<file path="src/rtl/color_check_ctrl.sv">
// color_check_ctrl: walks the graph held in a shared 256x8 single-port memory
// and checks the node colouring. For each node it reads the node's two index
// entries, its own colour, then every adjacency entry and that neighbour's colour.
// It reports the first conflict or the number of uncoloured nodes, and writes a
// status byte back into memory.
//
// Port sharing: cpu_req is a request that is always granted in the same cycle
// (cpu_gnt = cpu_req). While it is high, the CPU owns mem_addr/mem_in/mem_we and
// the checker freezes. There is no back-pressure on the CPU side.
module color_check_ctrl #(
   parameter int N_NODES      = 33,
   parameter int IDX_BASE     = 148,
   parameter int END_PTR_ADDR = 255,
   parameter int COLOR_BASE   = 181,
   parameter int STATUS_ADDR  = 254
) (
   input  logic       clk,
   input  logic       rst_n,
   input  logic       start,
   input  logic       abort,
   input  logic       cpu_req,
   input  logic       cpu_we,
   input  logic [7:0] cpu_addr,
   input  logic [7:0] cpu_wdata,
   output logic       cpu_gnt,
   output logic       mem_we,
   output logic [7:0] mem_addr,
   output logic [7:0] mem_in,
   input  logic [7:0] mem_out,
   output logic       busy,
   output logic       done,
   output logic       conflict,
   output logic [7:0] conflict_node,
   output logic [7:0] conflict_nbr,
   output logic [7:0] uncolored
);

   localparam logic [7:0] LAST_N   = 8'(N_NODES - 1);
   localparam logic [7:0] NN       = 8'(N_NODES);
   localparam logic [7:0] IDX_B    = 8'(IDX_BASE);
   localparam logic [7:0] END_A    = 8'(END_PTR_ADDR);
   localparam logic [7:0] COL_B    = 8'(COLOR_BASE);
   localparam logic [7:0] STAT_A   = 8'(STATUS_ADDR);

   typedef enum logic [2:0] {
      IDLE    = 3'd0,
      RD_LO   = 3'd1,
      RD_HI   = 3'd2,
      RD_MY   = 3'd3,
      RD_ADJ  = 3'd4,
      RD_NCOL = 3'd5,
      WR_STAT = 3'd6
   } state_t;

   state_t     state, state_d;
   logic [7:0] n, n_d;
   logic [7:0] ptr, ptr_d;
   logic [7:0] hi, hi_d;
   logic [7:0] mycol, mycol_d;
   logic [7:0] nb, nb_d;
   logic       conflict_d;
   logic [7:0] conflict_node_d, conflict_nbr_d, uncolored_d;
   logic       done_d;
   logic       go_next;
   logic [7:0] ptr_inc;
   logic [7:0] chk_addr;
   logic       chk_we;
   logic [7:0] status_byte;

   assign ptr_inc     = ptr + 8'd1;
   assign status_byte = conflict ? {1'b1, conflict_node[6:0]} : {1'b0, uncolored[6:0]};
   assign busy        = (state != IDLE);
   assign cpu_gnt     = cpu_req;

   // Port mux: the CPU always wins the memory port.
   always_comb begin
      mem_addr = cpu_req ? cpu_addr  : chk_addr;
      mem_in   = cpu_req ? cpu_wdata : status_byte;
      mem_we   = cpu_req ? cpu_we    : chk_we;
   end

   // Next-state logic: one memory read per state, captured at the same edge.
   always_comb begin
      state_d         = state;
      n_d             = n;
      ptr_d           = ptr;
      hi_d            = hi;
      mycol_d         = mycol;
      nb_d            = nb;
      conflict_d      = conflict;
      conflict_node_d = conflict_node;
      conflict_nbr_d  = conflict_nbr;
      uncolored_d     = uncolored;
      done_d          = 1'b0;
      go_next         = 1'b0;
      chk_addr        = 8'h00;
      chk_we          = 1'b0;
      case (state)
         IDLE: begin
            if (start) begin
               conflict_d      = 1'b0;
               conflict_node_d = 8'h00;
               conflict_nbr_d  = 8'h00;
               uncolored_d     = 8'h00;
               n_d             = 8'h00;
               state_d         = RD_LO;
            end
         end
         RD_LO: begin
            chk_addr = IDX_B + n;
            ptr_d    = mem_out;
            state_d  = RD_HI;
         end
         RD_HI: begin
            chk_addr = (n == LAST_N) ? END_A : (IDX_B + n + 8'd1);
            hi_d     = mem_out;
            state_d  = RD_MY;
         end
         RD_MY: begin
            chk_addr = COL_B + n;
            mycol_d  = mem_out;
            if (mem_out == 8'h00 && uncolored != 8'hFF) uncolored_d = uncolored + 8'd1;
            if (ptr < hi) state_d = RD_ADJ;
            else          go_next = 1'b1;
         end
         RD_ADJ: begin
            chk_addr = ptr;
            nb_d     = mem_out;
            ptr_d    = ptr_inc;
            if (mem_out >= NN) begin
               // Out-of-range neighbour id: skip without reading its colour.
               if (ptr_inc < hi) state_d = RD_ADJ;
               else              go_next = 1'b1;
            end else begin
               state_d = RD_NCOL;
            end
         end
         RD_NCOL: begin
            chk_addr = COL_B + nb;
            if (mycol != 8'h00 && mem_out == mycol) begin
               conflict_d      = 1'b1;
               conflict_node_d = n;
               conflict_nbr_d  = nb;
               state_d         = WR_STAT;
            end else if (ptr < hi) begin
               state_d = RD_ADJ;
            end else begin
               go_next = 1'b1;
            end
         end
         WR_STAT: begin
            chk_addr = STAT_A;
            chk_we   = !abort;
            done_d   = 1'b1;
            state_d  = IDLE;
         end
         default: state_d = IDLE;
      endcase
      if (go_next) begin
         if (n == LAST_N) begin
            state_d = WR_STAT;
         end else begin
            n_d     = n + 8'd1;
            state_d = RD_LO;
         end
      end
   end

   // State register: abort beats progress, a CPU cycle freezes everything.
   always_ff @(posedge clk) begin
      if (!rst_n) begin
         state         <= IDLE;
         n             <= 8'h00;
         ptr           <= 8'h00;
         hi            <= 8'h00;
         mycol         <= 8'h00;
         nb            <= 8'h00;
         conflict      <= 1'b0;
         conflict_node <= 8'h00;
         conflict_nbr  <= 8'h00;
         uncolored     <= 8'h00;
         done          <= 1'b0;
      end else if (abort) begin
         state <= IDLE;
         done  <= 1'b0;
      end else if (cpu_req) begin
         done  <= 1'b0;
      end else begin
         state         <= state_d;
         n             <= n_d;
         ptr           <= ptr_d;
         hi            <= hi_d;
         mycol         <= mycol_d;
         nb            <= nb_d;
         conflict      <= conflict_d;
         conflict_node <= conflict_node_d;
         conflict_nbr  <= conflict_nbr_d;
         uncolored     <= uncolored_d;
         done          <= done_d;
      end
   end

endmodule

</file>
<file path="config.mk">
export PLATFORM = ihp-sg13g2
export DESIGN_NAME = color_check_ctrl
export DESIGN_NICKNAME = d
export VERILOG_FILES = /design/src/rtl/color_check_ctrl.sv
export SDC_FILE = /design/constraint.sdc
export NUM_CORES = 1
export LEC_CHECK = 0
export ABC_AREA = 0
export CORE_ASPECT_RATIO = 0.6
export CORE_MARGIN = 18
export CORE_UTILIZATION = 65
export DETAILED_ROUTE_END_ITERATION = 10
export DONT_BUFFER_PORTS = 1
export GPL_ROUTABILITY_DRIVEN = 1
export PLACE_DENSITY = 0.83
export SETUP_SLACK_MARGIN = 0.4
export SLEW_MARGIN = 25
export SYNTH_ARGS = -nofsm -noshare
export SYNTH_HDL_FRONTEND = slang
export SYNTH_SLANG_ARGS = --single-unit
</file>
<file path="constraint.sdc">
create_clock -name clk -period 2.8 [get_ports clk]
set_input_delay 0.14 -clock clk [delete_from_list [all_inputs] [get_ports clk]]
set_output_delay 0.14 -clock clk [all_outputs]
set_load 0.05 [all_outputs]
</file>
==> results.cfg, run 1 <==
[run_status]
status = finished with violations
failed_checks = fanout limit

[floorplanning]
taps = 0
core_um2 = 14370
fp.dieH_um = 131.4
dieArea_um2 = 25600
rows = 24
die_w_um = 194.9
io_pins = 75
start_util = 0.6855

[timing]
whs_ns = 0.01008
layout_setup_ws_ns = 0.5673
tightest_slew_ns = 0.5564
post-route-min-period_ns = 2.233
slew_headroom = 0.7781
setup_tns_ns = 0
rsz0062_at_grt = no
clock.fmax_mhz = 447.9
fin_crit_sh = 0.7974
drv_slew = 0
drv_fanout = 1
clock_skew_ns = 0.005805
setup_violations = 0
finalHoldViolCount = 0

[detailed_routing]
wl_metal4_um = 2045
route.detailed.drc = 0
ant_nets = 0
drt-initial-drc-count = 646
vias = 5848
wl_metal3_um = 11910
wl_metal2_um = 11020
wl_per_cell_um = 30.86
drt-vias-per-instance = 7.149
drt-pass1-iter-count = 5
wirelength_um = 25250

[clock_network]
cts_tree = built
cts.sink_count = 69
clkTransAtPathRegs_ns = 0.03
clkLatencyLatePin_ns = 0.30
cts_max_level = 4
clock_tree.root_cell = buf_8
cts_made_buffers = 17
cts_buffer_depth = 2

[pwr]
p_leak_uw = 0.2872
vdd_drop_max_v = 0.006722
p_per_area_nw_per_um2 = 250.2

[synth]
synth_area_leaders = dfrbpq_1 34%, a21oi_1 7.8%, o21ai_1 6.5%, nor2_1 5.5%, nand2_1 5.3%
synthCells = 730
yosysTopAreaCell = dfrbpq_1
synth_area_per_cell_um2 = 13.49
yosysMostFrequentCell = a21oi_1
yosys-top-cells-count = 85 x a21oi_1, 74 x nor2_1, 72 x nand2_1, 71 x o21ai_1, 69 x dfrbpq_1
synth_top_flop_cell = dfrbpq_1
ys_seq_area_frac = 0.3432
synth.top_cell.area_share = 0.3432
ys.warnings.count = 1
syn_area_um2 = 9850
ys_types = 44
ys_seq_elements = 69

[grt]
grt_pass1_vias = 5543
grt_overflow = 0
grt_max_degree = 35
grt_pass1_wl_um = 38560
grt_usage = 0.1306
antenna_found_initial = 0

[setup_path]
crit_arrival_ns = 2.09
reg2reg_depth = 10
path_class = reg2out
regToRegSetupSlack_ns = 0.64
worstPathRequired_ns = 2.66
crit_fanout = 8
start_kind = flip-flop
r2r_start = state[2]
crit_path_end_kind = primary output
rr_endpoint = uncolored[2]

[cells_and_area]
layout.nets = 839
final_core_util = 0.7535
final_cell_area_um2 = 10830
drive_gt1_frac = 0.05623
n_antenna_cell = 0
syn_to_final_growth_pct = 9.928

[hold_path]
whs_path_depth = 2
hold_start = cpu_req
whs_endpoint = state[2]
hp-class = in2reg

[job]
maxCapViolCount = 0

[placed_design]
pre_cts_slack_ns = 0.5117
hpwl_um = 18630
placement.cell_area_um2 = 9830
port_buffers = 0
finalWeightedCongestion = 0.5713
## state kept, by name, indices dropped and copies added, names as in the netlist
| register | flops |
|---|---|
| mycol | 8 |
| state | 3 |
| hi | 8 |
| conflict_node | 8 |
| nb | 8 |
| conflict | 1 |
| n | 8 |
| uncolored | 8 |
| ptr | 8 |
| conflict_nbr | 8 |
| done | 1 |
## cells by family after synthesis
group,share of synthesized area
muxes,0.01290
buffers and inverters,0.1107
and+or+nand+nor,0.2791
xor gates and xnor gates,0.03242
DFF,0.3432
AOI/OAI and AO/OA,0.2210
other,0.0007369
## cell usage in the layout (no fill, tap or decap), types with 3 or more instances in the layout
cell           synthesis  routed
xor2_1                13      13
a221oi_1              16      16
nand2b_1              15      15
a21o_1                12      12
nand3_1               27      27
nor2b_1               17      17
nor4_1                10      10
nor2_1                74      74
a22oi_1               28      28
o21ai_1               71      71
and3_1                 8       8
and2_1                17      17
a21oi_1               85      85
dlygate4sd3_1          0      11
mux2_1                 7       7
nand2_1               72      72
dfrbpq_1              69      69
tiehi                  1      69
nor2_2                 4       4
nor3_1                20      20
or2_1                  5       5
nand3b_1               6       6
or3_1                  3       3
a21oi_2                5       5
inv_1                 26      37
buf_1                 44      55
nand4_1               12      12
xnor2_1                9       9
buf_16                 3      16
## layout make-up
cell class                 count  area (um2)
timing repair buffer          67       587.9
inverter                      30       177.8
fill                         632        3542
tie                           69       500.8
clock inverter                11       59.88
multi-input combinational    555        5372
sequential                    69        3380
clock buffer                  17       749.3
## per-layer routing
layer / up-vias / global-route usage / share of wire
Metal4: 37 / 0.006476 / 0.081
Metal2: 2708 / 0.3051 / 0.44
Metal3: 422 / 0.2197 / 0.47
Metal1: 2681 / - / -
Metal5: - / 0.001882 / 0.011
## report_power, final
part / internal, uW / switching [uW] / total (uW)
registers: 1340 / 2.33 / 1340
logic: 31.1 / 91.0 / 122
clock network: 866 / 382 / 1250
total: 2230 / 475 / 2710
## how the worst max path moves through the flow
stage                             from      endpoint  slack [ns]  cells past startpoint
after global routing          state[1]   mem_addr[7]        0.43                      8
after floorplan           uncolored[0]  uncolored[2]        1.26                     11
after detailed placement      state[2]  uncolored[2]        0.51                     10
final                         state[1]   mem_addr[7]        0.57                      8
after CTS                     state[2]  uncolored[2]        0.49                     10
after global placement        state[2]  uncolored[2]        0.58                     10
## critical path: stages, from the launching register on
cell and delay [ns]:
dfrbpq_1 0.28, nand3b_1 0.38, buf_1 0.24, mux2_1 0.17, nand2_1 0.07, xnor2_1 0.10, o21ai_1 0.11, nor3_1 0.08
a21oi_1 0.37
## what timing repair did
| item | 4_1_cts | 5_1_grt |
|---|---|---|
| hold buffers | 11 | 0 |
| endpoints found under the hold margin | 29 | 0 |
| resized for setup | 0 | 1 |
| endpoints found under the setup margin | 0 | 7 |
| setup buffers | 0 | 1 |
## through the flow
step | cells | total power (uW)
after floorplan | 798 | 1453
after global placement | 778 | 1452
after detailed placement | 778 | 1454
after CTS | 817 | 2707
after global routing | 818 | 2763
final | 818 | 2710
No activity file was read; power rests on OpenSTA's default activity.
==> run 2: changes to the inputs <==
==> constraint.sdc (replaced) <==
create_clock -name clk -period 2.1 [get_ports clk]
set_input_delay 0.105 -clock clk [delete_from_list [all_inputs] [get_ports clk]]
set_output_delay 0.105 -clock clk [all_outputs]
set_load 0.05 [all_outputs]
==> run 2 against run 1 <==
The flow still finishes with violations (fanout limit). Power increased by 33%. Global-route usage is 0.42 points lower. Register-to-register slack worse by 0.24 ns. Count of clock-buffer cells in the layout did not move. Critical endpoint unchanged. Via count rose by 2.6%. Non-clock buffer count increased by 53. Clock power increased by 31%. Sequential share of layout area fell by 1.9 points. Critical path type unchanged.
==> results.cfg, run 2 (same netlist as run 1, synthesis figures left out) <==
[run_status]
status = finished with violations
failed_checks = fanout limit

[pwr]
p_leak_uw = 0.2600
vdd_drop_max_v = 0.006127
p_per_area_nw_per_um2 = 310.8

[clock_network]
cts_made_buffers = 17
cts_max_level = 4
clkTransAtPathRegs_ns = 0.03
cts.sink_count = 69
cts_buffer_depth = 2
cts_tree = built
clock_tree.root_cell = buf_8
clkLatencyLatePin_ns = 0.30

[timing]
post-route-min-period_ns = 1.797
clock_skew_ns = 0.01144
fin_crit_sh = 0.8555
setup_tns_ns = 0
rsz0062_at_grt = yes
drv_fanout = 1
setup_violations = 0
layout_setup_ws_ns = 0.3034
slew_headroom = 0.7721
tightest_slew_ns = 0.5714
drv_slew = 0
finalHoldViolCount = 0
clock.fmax_mhz = 556.6

[cells_and_area]
final_common_cell = a21oi_1
multi_input_area_um2 = 5479
drive_gt1_frac = 0.1366
n_antenna_cell = 0
layout_common_cells = 77 x a21oi_1, 72 x buf_1, 71 x o21ai_1, 71 x nor2_1, 70 x nand2_1
layout.nets = 892
regArea_um2 = 3407
fillCellCount = 535
syn_to_final_growth_pct = 17.96

[setup_path]
r2r_start = state[1]
path_buf_inv = 5
path_class = reg2out
crit_fanout = 8
cpPeakStageDelay_ns = 0.21
path_cells = buf_8 > nand3b_1 > buf_4 > buf_4 > buf_8 > mux2_1 > nand2_2 > xnor2_1 > o21ai_1 > nor3_2 > a21oi_2 > buf_8
worstPathRequired_ns = 2.00
crit_arrival_ns = 1.69
crit_family = buffers and inverters
start_kind = flip-flop
cpMostUsedCell = buf_8
crit_path_end_kind = primary output
crit_path_top_delay_cell = dfrbpq_2
crit_start = state[1]

[detailed_routing]
drt-pass1-iter-count = 5
ant_nets = 0
drt-vias-per-instance = 6.886
route.detailed.drc = 0
wl_metal3_um = 12310
vias = 5998
wl_per_cell_um = 29.46
drt-initial-drc-count = 646
wl_metal4_um = 2089
wirelength_um = 25660
wl_metal2_um = 11110

[placed_design]
finalWeightedCongestion = 0.5605
port_buffers = 0
hpwl_um = 18120
pre_cts_slack_ns = 0.2568

[grt]
grt_max_degree = 33
grt_usage = 0.1264
grt_overflow = 0
antenna_found_initial = 0
grt_pass1_vias = 5585
grt_pass1_wl_um = 37640

[hold_path]
hp-class = in2reg
hold_start = mem_out[7]

[job]
maxCapViolCount = 0

[floorplanning]
start_util = 0.6855
rows = 24
taps = 0
fp.dieH_um = 131.4
io_pins = 75
core_um2 = 14370
die_w_um = 194.9
dieArea_um2 = 25600
[run 2: cell types whose count changed in the layout (fill, tap and decap cells not counted), moves of 3 or more]
| cell | change |
|---|---|
| a21oi_2 | +8 |
| nor2_2 | +3 |
| buf_1 | +17 |
| a21oi_1 | -8 |
| dfrbpq_2 | +15 |
| buf_2 | +15 |
| buf_8 | +10 |
| dfrbpq_1 | -15 |
| nor2_1 | -3 |
| buf_4 | +10 |
[run 2: metal layers]
| layer | GRT usage | part of all wire |
|---|---|---|
| Metal3 | 0.2250 | 0.48 |
| Metal2 | 0.2837 | 0.43 |
| Metal4 | 0.003851 | 0.081 |
| Metal5 | 0 | 0.0061 |
[run 2: stage by stage]
stage                     hold WS (ns)  power [uW]  area, um2  utilization  instances
after floorplan                 0.2623        1938      10340            -        798
after global placement          0.1902        1939       9932       0.6912        791
after detailed placement        0.1959        1942       9932       0.6912        791
after CTS                      0.01071        3601      11210       0.7801        848
after global routing           0.03699        3696      11620       0.8086        871
final                          0.03324        3612      11620       0.8086        871
[run 2: worst paths after layout]
kind / slack [ns] / cells past startpoint / to
worst max-delay path: 0.30 / 12 / mem_addr[7]
worst min-delay path: 0.03 / 4 / ptr[7]
worst max register to register: 0.40 / 11 / conflict_nbr[6]
worst min register to register: 0.33 / 2 / mycol[3]
[run 2: area by class of cell]
type,instances,share of cell area
Clock buffer,17,0.06449
Clock inverter,11,0.005153
Inverter,30,0.01530
Multi-Input combinational cell,555,0.4716
Sequential cell,69,0.2933
Tie cell,69,0.04310
Timing Repair Buffer,120,0.1071
[run 2: worst register-to-register path: cells and delay by family, from the launching register on]
family                 cells  stage delay (ns)
AO/OA/AOI/OAI              4             0.60
buffers and inverters      4             0.41
flip-flops                 1             0.21
AND/OR/NAND/NOR            3             0.37
[run 2: what timing repair did]
item	CTS	global route
hold endpoints to repair	30	0
setup buffers	17	23
pin swaps	8	15
gates resized for setup	36	45
setup endpoints to repair	29	41
hold buffers	12	0
[run 2: power by group]
group / internal [uW] / total (uW) / switching, uW
clock: 1150 / 1640 / 484
sequential: 1780 / 1790 / 3.07
combinational: 57.4 / 186 / 128
total: 3000 / 3610 / 615
==> run 3: changes to the inputs <==
--- a/config.mk
+++ b/config.mk
@@ -9,6 +9,7 @@
 export CORE_ASPECT_RATIO = 0.6
 export CORE_MARGIN = 18
 export CORE_UTILIZATION = 65
+export CTS_BUF_LIST = sg13g2_buf_2
 export DETAILED_ROUTE_END_ITERATION = 10
 export DONT_BUFFER_PORTS = 1
 export GPL_ROUTABILITY_DRIVEN = 1
==> run 3 against run 2 <==
The flow still finishes with violations (fanout limit). Flip-flop and latch count is the same. Largest power group unchanged. Power shrank 32%. First-iteration DRC count up 10%. Final cell count grew 3.2%. Final area fell by 2.2%. Critical endpoint is now mem_addr[2]. Hold slack is essentially flat. Clock power fell by 69%. Non-clock buffer count is 28 higher. Count of clock-buffer cells in the layout unchanged. Sequential share of layout area increased by 0.73 points. Register-to-register slack hardly changed.
==> results.cfg, run 3 (same netlist as run 1, synthesis figures left out) <==
[placed_design]
port_buffers = 0
finalWeightedCongestion = 0.5605
placement.cell_area_um2 = 9932
hpwl_um = 18120
pre_cts_slack_ns = 0.2568

[timing]
fin_crit_sh = 0.8637
drv_slew = 0
layout_setup_ws_ns = 0.2862
drv_fanout = 1
tightest_slew_ns = 0.5799
post-route-min-period_ns = 1.814
setup_tns_ns = 0
clock.fmax_mhz = 551.3
rsz0062_at_grt = yes
slew_headroom = 0.7687
finalHoldViolCount = 0
clock_skew_ns = 0.01669
setup_violations = 0
whs_ns = 0.03343

[floorplanning]
taps = 0
start_util = 0.6855
rows = 24
dieArea_um2 = 25600
io_pins = 75
die_w_um = 194.9
fp.dieH_um = 131.4
core_um2 = 14370

[run_status]
failed_checks = fanout limit
status = finished with violations

[hold_path]
hp-class = in2reg
hold_start = rst_n
whs_endpoint = n[3]
whs_path_depth = 3

[setup_path]
path_cells = buf_8 > nand3b_1 > buf_4 > buf_1 > buf_8 > mux2_1 > nand2_2 > xnor2_1 > a221oi_1 > a21oi_1 > buf_8
start_kind = flip-flop
crit_path_end_kind = primary output
r2r_start = ptr[2]
cpPeakStageDelay_ns = 0.21
path_class = reg2out
crit_fanout = 8
crit_path_top_delay_cell = dfrbpq_2
crit_family = buffers and inverters
crit_arrival_ns = 1.71
rr_endpoint = ptr[4]
cpMostUsedCell = buf_8
regToRegSetupSlack_ns = 0.41
reg2reg_depth = 14
worstPathRequired_ns = 2.00
path_buf_inv = 5

[clock_network]
cts.sink_count = 69
cts_buffer_depth = 2
cts_made_buffers = 17
clkLatencyLatePin_ns = 0.35
clkTransAtPathRegs_ns = 0.06
clock_tree.root_cell = buf_2
cts_max_level = 4
cts_tree = built

[detailed_routing]
route.detailed.drc = 0
drt-initial-drc-count = 713
wl_metal3_um = 12280
wl_per_cell_um = 29.48
wl_metal2_um = 11110
ant_nets = 0
wirelength_um = 26500
vias = 6332
wl_metal4_um = 2681
drt-pass1-iter-count = 5
drt-vias-per-instance = 7.043

[cells_and_area]
layout_common_cells = 87 x buf_1, 74 x a21oi_1, 71 x o21ai_1, 71 x nor2_1, 70 x nand2_1
drive_gt1_frac = 0.1502
final_cell_area_um2 = 11360
final_common_cell = buf_1
n_antenna_cell = 0
syn_to_final_growth_pct = 15.33
final_core_util = 0.7905
fillCellCount = 564
layout.nets = 920

[pwr]
p_leak_uw = 0.2646
p_per_area_nw_per_um2 = 217.5
vdd_drop_max_v = 0.003547

[grt]
use_metal4 = 0.002976
grt_use_metal3 = 0.2202
grt_use_metal2 = 0.2753
grt_overflow = 0
grt_max_degree = 33
antenna_found_initial = 0
grt_pass1_vias = 5539
grt_pass1_wl_um = 37120
grt_usage = 0.1238
busiest_layer = Metal2

[job]
maxCapViolCount = 0
## run 3: per-stage QoR
step                instances  total power (uW)
floorplan                 798              1938
global placement          791              1939
detailed placement        791              1942
CTS                       848              2435
global route              899              2534
finish                    899              2471
## run 3: worst min-delay path, stage by stage
cell and delay (ns):
and2_1 0.08, nand4_1 0.06, nand3_1 0.07
## run 3: where the power goes
group / switching (uW) / total [uW] / internal (uW)
combinational: 132 / 195 / 63.7
sequential: 3.17 / 1770 / 1770
clock: 333 / 507 / 173
total: 468 / 2470 / 2000
## run 3: how the worst max path moves through the flow
stage | from | to | slack [ns] | cells after the start
after CTS | state[1] | mem_addr[6] | 0.33 | 10
after detailed placement | ptr[2] | state[1] | 0.26 | 10
after global placement | ptr[2] | state[1] | 0.34 | 10
final | state[1] | mem_addr[2] | 0.29 | 11
after floorplan | uncolored[0] | uncolored[2] | 0.56 | 11
after global routing | state[2] | mem_addr[7] | 0.16 | 12
## run 3: layout make-up
cell class                 count  area, um2  share of cell area
multi-input combinational    555       5501              0.4843
inverter                      30      177.8             0.01565
tie                           69      500.8             0.04408
sequential                    69       3415              0.3006
clock buffer                  17      154.2             0.01358
timing repair buffer         148       1551              0.1366
clock inverter                11      59.88            0.005271
## run 3: layer usage
metal | part of all wire | vias up
Metal3 | 0.46 | 547
Metal1 | - | 2834
Metal5 | 0.016 | -
Metal4 | 0.10 | 53
Metal2 | 0.42 | 2898
## run 3: timing repair
| action | in CTS | in global routing |
|---|---|---|
| pin swaps | 8 | 25 |
| setup buffers | 17 | 46 |
| resized for setup | 42 | 60 |
| hold buffers | 12 | 5 |
| hold endpoints to repair | 33 | 5 |
| setup endpoints to repair | 29 | 44 |
